===== src/rtl/seg7_mux_driver.sv =====
// seg7_mux_driver: latches an 8-bit value and shows it as two hex digits,
// time-multiplexed onto one shared active-high 7-segment bus.
// Features: refresh prescaler, a blanking window at the start of each slot
// (anti-ghosting), leading-zero suppression of the high digit, and blink.
//
// Ports:
//   clk, rst_n  - clock, asynchronous active-low reset
//   ena         - enable; low freezes all counters and blanks the outputs
//   data_in     - value to display, captured when load is high
//   load        - capture data_in/dp_in on this clock edge (needs ena)
//   dp_in       - decimal-point request, captured with load
//   blank_lz    - hide the high digit when the high nibble is zero
//   blink       - blink the whole display
//   seg_out     - segments a..g on bits 0..6 (registered)
//   dp_out      - decimal point, shown on the low digit only (registered)
//   digit_en    - one-hot digit enable, bit0 = low nibble (registered)
module seg7_mux_driver #(
  parameter logic [15:0] REFRESH_COUNT = 16'd1000,
  parameter logic [15:0] BLANK_CYCLES  = 16'd2,
  parameter logic [7:0]  BLINK_SCANS   = 8'd200
) (
  input  logic       clk,
  input  logic       rst_n,
  input  logic       ena,
  input  logic [7:0] data_in,
  input  logic       load,
  input  logic       dp_in,
  input  logic       blank_lz,
  input  logic       blink,
  output logic [6:0] seg_out,
  output logic       dp_out,
  output logic [1:0] digit_en
);

  localparam int unsigned CNT_W   = 16;
  localparam int unsigned BLINK_W = 8;
  localparam int unsigned DATA_W  = 8;
  localparam int unsigned SEG_W   = 7;
  localparam int unsigned DIG_W   = 2;

  // Hex digit to segment pattern (bit0 = a ... bit6 = g).
  function automatic logic [SEG_W-1:0] hex7(input logic [3:0] nib);
    logic [SEG_W-1:0] s;
    case (nib)
      4'h0: s = 7'h3F;
      4'h1: s = 7'h06;
      4'h2: s = 7'h5B;
      4'h3: s = 7'h4F;
      4'h4: s = 7'h66;
      4'h5: s = 7'h6D;
      4'h6: s = 7'h7D;
      4'h7: s = 7'h07;
      4'h8: s = 7'h7F;
      4'h9: s = 7'h6F;
      4'hA: s = 7'h77;
      4'hB: s = 7'h7C;
      4'hC: s = 7'h39;
      4'hD: s = 7'h5E;
      4'hE: s = 7'h79;
      default: s = 7'h71;
    endcase
    return s;
  endfunction

  logic [DATA_W-1:0]  data_q, data_d;
  logic               dp_q, dp_d;
  logic [CNT_W-1:0]   presc_q, presc_d;
  logic               digit_sel_q, digit_sel_d;
  logic [CNT_W-1:0]   blank_cnt_q, blank_cnt_d;
  logic [BLINK_W-1:0] blink_cnt_q, blink_cnt_d;
  logic               blink_phase_q, blink_phase_d;
  logic [SEG_W-1:0]   seg_q, seg_d;
  logic               dp_out_q, dp_out_d;
  logic [DIG_W-1:0]   digit_en_q, digit_en_d;

  logic               tick_c;
  logic               show_c;
  logic [3:0]         nib_c;

  // Next-state: data latch, scan counters and registered display outputs.
  always_comb begin
    data_d        = data_q;
    dp_d          = dp_q;
    presc_d       = presc_q;
    digit_sel_d   = digit_sel_q;
    blank_cnt_d   = blank_cnt_q;
    blink_cnt_d   = blink_cnt_q;
    blink_phase_d = blink_phase_q;
    tick_c        = 1'b0;

    if (ena) begin
      if (load) begin
        data_d = data_in;
        dp_d   = dp_in;
      end
      tick_c = (presc_q == REFRESH_COUNT - 16'd1);
      if (tick_c) begin
        presc_d     = '0;
        digit_sel_d = ~digit_sel_q;
        blank_cnt_d = '0;
        if (blink_cnt_q == BLINK_SCANS - 8'd1) begin
          blink_cnt_d   = '0;
          blink_phase_d = ~blink_phase_q;
        end else begin
          blink_cnt_d = blink_cnt_q + BLINK_W'(1);
        end
      end else begin
        presc_d = presc_q + CNT_W'(1);
        // Saturates at BLANK_CYCLES so the window ends and stays open.
        if (blank_cnt_q < BLANK_CYCLES) begin
          blank_cnt_d = blank_cnt_q + CNT_W'(1);
        end
      end
    end

    // Outputs follow current state with one register of latency.
    nib_c  = digit_sel_q ? data_q[7:4] : data_q[3:0];
    show_c = ena
           && (blank_cnt_q >= BLANK_CYCLES)
           && !(blink && blink_phase_q)
           && !(blank_lz && digit_sel_q && (data_q[7:4] == 4'h0));

    digit_en_d = show_c ? (digit_sel_q ? 2'b10 : 2'b01) : 2'b00;
    seg_d      = show_c ? hex7(nib_c) : '0;
    dp_out_d   = show_c && !digit_sel_q && dp_q;
  end

  always_ff @(posedge clk or negedge rst_n) begin
    if (!rst_n) begin
      data_q        <= '0;
      dp_q          <= 1'b0;
      presc_q       <= '0;
      digit_sel_q   <= 1'b0;
      blank_cnt_q   <= '0;
      blink_cnt_q   <= '0;
      blink_phase_q <= 1'b0;
      seg_q         <= '0;
      dp_out_q      <= 1'b0;
      digit_en_q    <= '0;
    end else begin
      data_q        <= data_d;
      dp_q          <= dp_d;
      presc_q       <= presc_d;
      digit_sel_q   <= digit_sel_d;
      blank_cnt_q   <= blank_cnt_d;
      blink_cnt_q   <= blink_cnt_d;
      blink_phase_q <= blink_phase_d;
      seg_q         <= seg_d;
      dp_out_q      <= dp_out_d;
      digit_en_q    <= digit_en_d;
    end
  end

  assign seg_out  = seg_q;
  assign dp_out   = dp_out_q;
  assign digit_en = digit_en_q;

endmodule


===== config.mk =====
export PLATFORM = asap7
export DESIGN_NAME = seg7_mux_driver
export DESIGN_NICKNAME = d
export VERILOG_FILES = /design/src/rtl/seg7_mux_driver.sv
export SDC_FILE = /design/constraint.sdc
export NUM_CORES = 1
export LEC_CHECK = 0
export BUFFER_PORTS_ARGS = -buffer_cell BUFx3_ASAP7_75t_R
export CORE_ASPECT_RATIO = 0.6
export CORE_UTILIZATION = 60
export CORNER = BC
export CTS_CLUSTER_SIZE = 24
export DETAILED_ROUTE_END_ITERATION = 7
export GPL_TIMING_DRIVEN = 0
export HOLD_SLACK_MARGIN = 15.0
export PLACE_DENSITY = 0.8
export SLEW_MARGIN = 20
export SYNTH_ARGS = -nofsm -noshare
export SYNTH_HDL_FRONTEND = slang
export SYNTH_SLANG_ARGS = --single-unit

===== constraint.sdc =====
# times in ps, capacitances in fF
create_clock -name clk -period 300 [get_ports clk]
set_input_delay 15 -clock clk [delete_from_list [all_inputs] [get_ports clk]]
set_output_delay 15 -clock clk [all_outputs]
set_load 5 [all_outputs]

### Yosys cells after proc, flatten, opt, wreduce, memory -nomap -nowiden

Memory sizes are Yosys's and may differ from the RTL's.
Index checks and enable logic that the tools add are counted.

* logic and storage cells: 45
* ROM bits: 112
* output and inout bits: 10
* memories: 1
* register bits after elaboration: 61
* input port bits: 15

Memories
* (name not given): depth 16, bits a word 7, rd ports 1, clocked after Yosys merged registers in 0, wr ports 0, RTL line 44 `case (nib)`

* $add $sub $neg: 3
* bitwise gates (word level): 2
* magnitude comparators: 2
* multiplexer cells: 8
* reductions and logical operators: 17
* equal/unequal tests: 2

Operators with widths (count)
* 2-to-1 mux 16 bit: 3
* adder 16 x 1 -> 16 bit, second input constant: 2
* equality test 16 x 10 -> 1 bit, second input constant: 1
* greater-or-equal comparator 16 x 2 -> 1 bit, second input constant: 1
* < comparator 16 x 2 -> 1 bit, second input constant: 1
* adder 8 x 1 -> 8 bit, second input constant: 1
* equality test 8 bit, second input constant: 1
* logical AND 1 bit: 8
* 2-to-1 mux 8 bit: 1
* 2-to-1 mux 7 bit: 1
* AND reduction 2 bit: 3
* logical NOT 4 bit: 1
* 2-to-1 mux 2 bit: 2
* 2-to-1 mux 4 bit: 1
* logical NOT 1 bit: 3
* AND reduction 3 bit: 1
* NOT 1 bit: 2
* nonzero test 2 bit: 1

### Logic depth before layout (Yosys ltp)

Gate-level depths: netlist of the first run.

* word-level depth: 6
* mapped depth: 7
* depth with buffers taken out: 5

### Least setup slack after synthesis of the first run

Ideal clock, no wire load.

* path type: register -> register
* from: register presc_q[0]
* to: register presc_q[13]
* slack: 86.0 ps
* arrival time: 199.3 ps
* cell stages (with the launch flop): 6
* setup time: 14.7 ps
* path through: DFFASRHQNx1 > OR2x2 > OR5x1 > OR4x1 > OR3x1 > XOR2x2

* longest elaborated chain between the ends: 2
* elaborated cells between the ends (all ways): 3
* classes of those cells: add/sub (1); eq/ne (1); mux (1)

Ends and longest elaborated chain
* from (decl): RTL line 67 `logic [CNT_W-1:0] presc_q, presc_d;`
* from (signal assigned): RTL line 143 `presc_q <= presc_d;`
* adder 16 x 1 -> 16 bit or equality test 16 x 10 -> 1 bit (tied branches): RTL line 108, 96
* 2-to-1 mux 16 bit *: RTL line 97 `if (tick_c) begin`

Every way passes the cells marked *; elsewhere a longest branch is shown, timed or not.
A chain may end at the register's enable or synchronous reset.

### Final worst setup path of the first run

Ends and elaborated chain as after synthesis.

==> results_dict.tcl, run 1 <==
set metrics [dict create \
    status "complete, no violations" \
    combPwrFrac_pct 24.3 \
    wl_um 701 \
    p_per_area_nw_per_um2 15560 \
    areaGrowthSynthToFinish_pct 23.70 \
    crit_type "reg2reg" \
    maxCapViolCount 0 \
    whs_path_depth 5 \
    tns_ps 0 \
    synth-seq-area-share_pct 54.63 \
    post-route-period-util_pct 75.10 \
    die_h_um 8.506 \
    coreArea_um2 67.07 \
    stdcell_area_um2 52.36 \
    synthDistinctLibCells 27 \
    switching_share_pct 30.06 \
    die-area_um2 109.2 \
    tightestPinTransition_ps 196.8 \
    drc_errors 0 \
    row_count 23 \
    dp_slack_ps 77.19 \
    power_mw 0.8147 \
    cts_made_buffers 9 \
    clockRootBuffer "BUFx4" \
    clkTransAtPathRegs_ps 16 \
    h-tree-depth 3 \
    syn_area_um2 42.33 \
    first_pass_iters 2 \
    p_int_mw 0.5698 \
    clk_latency_ps 45 \
    ys_warn_count 1 \
    drtIter0Drc 48 \
    cpMaxStageDelayCell "DFFASRHQNx1" \
    ff2ff_path_depth 5 \
    rsz0062_at_grt "false" \
    slowest_delay_ps 54 \
    required_ps 333 \
    slew_headroom_pct 38.50 \
    final_cell_mix "DFFASRHQNx1 (61), TIEHIx1 (61), BUFx2 (38), NOR2x1 (31), BUFx3 (25)" \
    crit_path_cell_trace "OR2x2 -> OR5x1 -> OR4x1 -> OR3x1 -> XOR2x2" \
    grtUsageTotal_pct 8.520 \
    ant_nets 0 \
    port_buffers 23 \
    slew_viol_final 0 \
    avgSynthCellArea_um2 0.1615 \
    diodes 0 \
    cp-start-kind "flop" \
    setup_viol 0 \
    grt_pass1_wl_mm 1.176 \
    peakVddDrop_mv 8.790 \
    finalCriticalPeriod_ps 225.3 \
    post-cts-setup-buffers 0 \
    cp-end-kind "flop" \
    gp_congestion 0.5209 \
    hold_buffers 31 \
    pwr-share-seq_pct 44.8 \
    ys_ff_latch 61 \
    finalHoldViolations 0 \
    max_freq_ghz 4.438 \
    overflow 0 \
    grt_max_degree 62 \
    initial_utilization_pct 63.11 \
    first_global_vias 2598 \
    p_sw_mw 0.2449 \
    cts_sinks 61 \
    worstPathArrival_ps 259 \
    place_area_um2 48.30 \
    tritoncts "done" \
    io_pins 25 \
    dp_hpwl_um 492.7 \
    post_cts_resized 0 \
    viasPerCell 6.422 \
    worst_slack_ps 74.69 \
    die_x_um 12.84 \
    syn_inst 262 \
    cp_max_fo 6 \
    layout.nets 402 \
    clock_power_share_pct 30.9 \
    drive_above_1_share_pct 31.79 \
    p_leak_nw 26.85 \
    fin_skew_ps 2.723 \
    routedWlPerCell_um 1.608 \
    min_path_type "in2reg" \
    vias 2800 \
    cts.path.max_buffers 2 \
]
==> cells in the mapped netlist (all sizes together) <==
| cell | instances | area (um2) |
|---|---|---|
| INV | 18 | 0.8165 |
| AND5 | 1 | 0.1166 |
| OR3 | 14 | 1.225 |
| AND4 | 9 | 0.9185 |
| DFFASRHQN | 61 | 23.12 |
| BUF | 10 | 0.8311 |
| AND2 | 12 | 1.050 |
| OAI21 | 5 | 0.5832 |
| OR2 | 5 | 0.4374 |
| AND3 | 13 | 1.137 |
| OA211 | 4 | 0.4666 |
| NOR2 | 31 | 2.712 |
| OA21 | 7 | 0.7144 |
| OR5 | 1 | 0.1166 |
| AO21 | 22 | 1.925 |
| OR4 | 8 | 0.8165 |
| NAND2 | 12 | 1.050 |
| NAND3 | 2 | 0.3208 |
| AOI21 | 6 | 0.6998 |
| XOR2 | 8 | 1.283 |
| TIEHI | 1 | 0.04374 |
| XNOR2 | 9 | 1.458 |
| NOR3 | 3 | 0.4811 |
==> routing by layer <==
layer  share of wire (%)  track usage, %  routed length (um)
M2                    40           20.59                 283
M7                     0               0                   0
M4                    10           3.473                  73
M5                   3.1           2.536                  22
M3                    46           15.47                 322
M6                     0               0                   0
==> path summary, 6_finish.rpt <==
path | start | to | slack (ps)
worst max-delay path | presc_q[0] | presc_q[13] | 75
worst min-delay path | data_in[3] | data_q[3] | 16
worst max register to register | presc_q[0] | presc_q[13] | 75
worst min register to register | blank_cnt_q[8] | blank_cnt_q[8] | 40
max in group asynchronous | rst_n | seg_out[3] | 230
min in group asynchronous | rst_n | presc_q[14] | 30
==> metrics by stage <==
| stage | instances | utilization, % | hold WS, ps |
|---|---|---|---|
| 2_1_floorplan | 322 | - | -1.904 |
| 3_3_place_gp | 391 | 72.02 | 28.80 |
| 3_5_place_dp | 391 | 72.02 | 29.21 |
| 4_1_cts | 436 | 78.07 | 15.22 |
| 5_1_grt | 436 | 78.07 | 15.70 |
| 6_report | 436 | 78.07 | 15.97 |
==> state kept, by name, indices dropped and copies added (netlist names), 2 cells and up <==
register / flops
blink_cnt_q: 8
blank_cnt_q: 16
presc_q: 16
seg_out: 7
data_q: 8
digit_en: 2
==> layout make-up <==
type,count,area [um2]
Buffer,10,0.8311
Clock buffer,12,1.618
Clock inverter,2,0.1750
Fill cell,338,14.71
Inverter,18,0.8165
Multi-Input combinational cell,172,17.51
Sequential cell,61,23.12
Tap cell,46,1.341
Tie cell,61,2.668
Timing Repair Buffer,54,4.272
==> worst max-delay path: cells and delay by family (launching register included) <==
family / cells / cell delay, ps
flops: 1 / 54
simple gates: 4 / 134
xor+xnor: 1 / 25
==> power by group through the flow <==
stage               Clock [mW]  Combinational (mW)  Sequential (mW)
floorplan                    0               0.155            0.363
global placement             0               0.181            0.370
detailed placement           0               0.184            0.370
CTS                      0.254               0.197            0.364
global route             0.263               0.206            0.368
finish                   0.252               0.198            0.365
==> logic make-up (layout without fill, tap and decap cells) <==
logic type	Yosys count	in the layout	share of synthesized area, %
compound gates	44	44	10.37
xor+xnor	17	17	6.476
buf+inv	28	96	3.893
flops	61	61	54.63
other cells	1	61	0.1033
simple gates	111	111	24.53
Note: power is estimated with default switching activity, not from simulation.
==> inputs of run 2 (changes only) <==
- CORE_UTILIZATION: 60 -> 54
- PLACE_DENSITY: 0.8 -> 0.77
- clock period: 300 -> 190 ps (I/O delays scaled with it)
==> results_dict.tcl, run 2 (synthesized netlist as in run 1, its figures left out) <==
set metrics [dict create \
    status "finished, violations left" \
    violations "negative setup slack" \
    io_pins 25 \
    wl_m4_um 83 \
    routedWlPerCell_um 1.618 \
    reg_top3 "blank_cnt_q x16, presc_q x16" \
    dp_hpwl_um 479.3 \
    place_area_um2 48.43 \
    drive_above_1_share_pct 38.73 \
    m2_length_um 297 \
    worst_slack_ps -14.62 \
    maxCapViolCount 0 \
    wl_um 770 \
    post-route-period-util_pct 107.7 \
    clockRootBuffer "BUFx4" \
    stdcell_area_um2 55.97 \
    hold_ws_ps 16.53 \
    p_per_area_nw_per_um2 25060 \
    overflow 0 \
    die-area_um2 118.9 \
    tns_ps -55.96 \
    min_path_type "in2reg" \
    max_freq_ghz 4.887 \
    setup_viol 10 \
    diodes 0 \
    areaGrowthSynthToFinish_pct 32.24 \
    drtIter0Drc 65 \
    finalCriticalPeriod_ps 204.6 \
    dp_slack_ps -32.13 \
    final_cell_mix "DFFASRHQNx1 (61), TIEHIx1 (61), BUFx3 (50), BUFx2 (48), NOR2x1 (31)" \
    first_global_vias 2654 \
    multiInputGateArea_um2 17.85 \
    coreArea_um2 76.91 \
    die_h_um 8.857 \
    n_fill_cell 348 \
    grt_max_degree 62 \
    clkTransAtPathRegs_ps 15 \
    ant_nets 0 \
    cts_made_buffers 9 \
    required_ps 222 \
    row_count 25 \
    viasPerCell 6.330 \
    rsz0062_at_grt "true" \
    tightestPinTransition_ps 220.5 \
    first_pass_iters 3 \
    regArea_um2 23.12 \
    h-tree-depth 3 \
    layout.nets 438 \
    fin_skew_ps 2.854 \
    p_leak_nw 30.23 \
    peakVddDrop_mv 6.198 \
    drc_errors 0 \
    cts_sinks 61 \
    grt_pass1_wl_mm 1.252 \
    crit_type "reg2reg" \
    slew_viol_final 0 \
    die_x_um 13.43 \
    grtUsageTotal_pct 8.456 \
    cp-end-kind "flop" \
    cp-start-kind "flop" \
    m3WireLength_um 370 \
    worstPathArrival_ps 236 \
    cts.path.max_buffers 2 \
    finalHoldViolations 0 \
    cp_max_fo 3 \
    tritoncts "done" \
    port_buffers 23 \
    vias 3013 \
    initial_utilization_pct 55.03 \
    gp_congestion 0.5129 \
    slew_headroom_pct 31.10 \
    clk_latency_ps 46 \
]
-- run 2: cell count changes in the layout (fill, tap and decap cells not counted), moves of 2 or more --
| cell | change |
|---|---|
| BUFx2 | +10 |
| INVx3 | +2 |
| BUFx8 | +2 |
| INVx4 | -2 |
| BUFx3 | +25 |
-- run 2: stage by stage --
step / power, mW / std cells / utilization [%]
finish: 1.402 / 476 / 72.78
floorplan: 0.8185 / 322 / -
global route: 1.438 / 476 / 72.78
detailed placement: 0.8769 / 395 / 62.98
global placement: 0.8714 / 395 / 62.98
CTS: 1.359 / 468 / 71.60
-- run 2: layout make-up --
class | count | share of cell area [%]
tie | 61 | 4.767
inverter | 18 | 1.537
clock buffer | 14 | 3.230
buffer | 10 | 1.693
sequential | 61 | 41.31
tap | 50 | 2.605
multi-input combinational | 172 | 31.88
timing repair buffer | 90 | 12.97
-- run 2: power breakdown --
group	leakage (nW)	total [mW]	switching (mW)	internal (mW)
registers	7.39	0.556	0.0523	0.504
clock network	1.49	0.401	0.164	0.237
logic	21.4	0.446	0.194	0.252
-- run 2: per-layer routing --
layer / vias up / share of wire, % / GRT usage [%]
M1: 1137 / - / -
M2: 1669 / 39 / 19.75
M3: 181 / 48 / 15.93
M4: 26 / 11 / 3.757
M5: 0 / 2.3 / 2.109
M6: 0 / 0 / 0
M7: - / 0 / 0
-- run 2: worst paths after layout --
path	start	end	slack [ps]	cells after the start
worst min-delay path	load	data_q[1]	17	5
worst min register to register	blank_cnt_q[5]	blank_cnt_q[5]	40	1
max in group asynchronous	rst_n	blink_cnt_q[3]	121	3
worst max-delay path	presc_q[4]	presc_q[9]	-15	6
worst max register to register	presc_q[4]	presc_q[9]	-15	6
min in group asynchronous	rst_n	seg_out[0]	19	3
-- run 2: critical path: stages (launching register included) --
cell         delay (ps)
DFFASRHQNx1          48
OR2x2                22
OR5x1                38
BUFx3                17
OR4x1                26
XOR2x2               25
AND2x2               14
-- run 2: what timing repair did --
action | CTS | global route
setup buffers | 17 | 8
resized for setup | 5 | 5
hold buffers | 42 | 0
endpoints found under the setup margin | 34 | 23
pin swaps | 10 | 12
hold endpoints to repair | 94 | 0
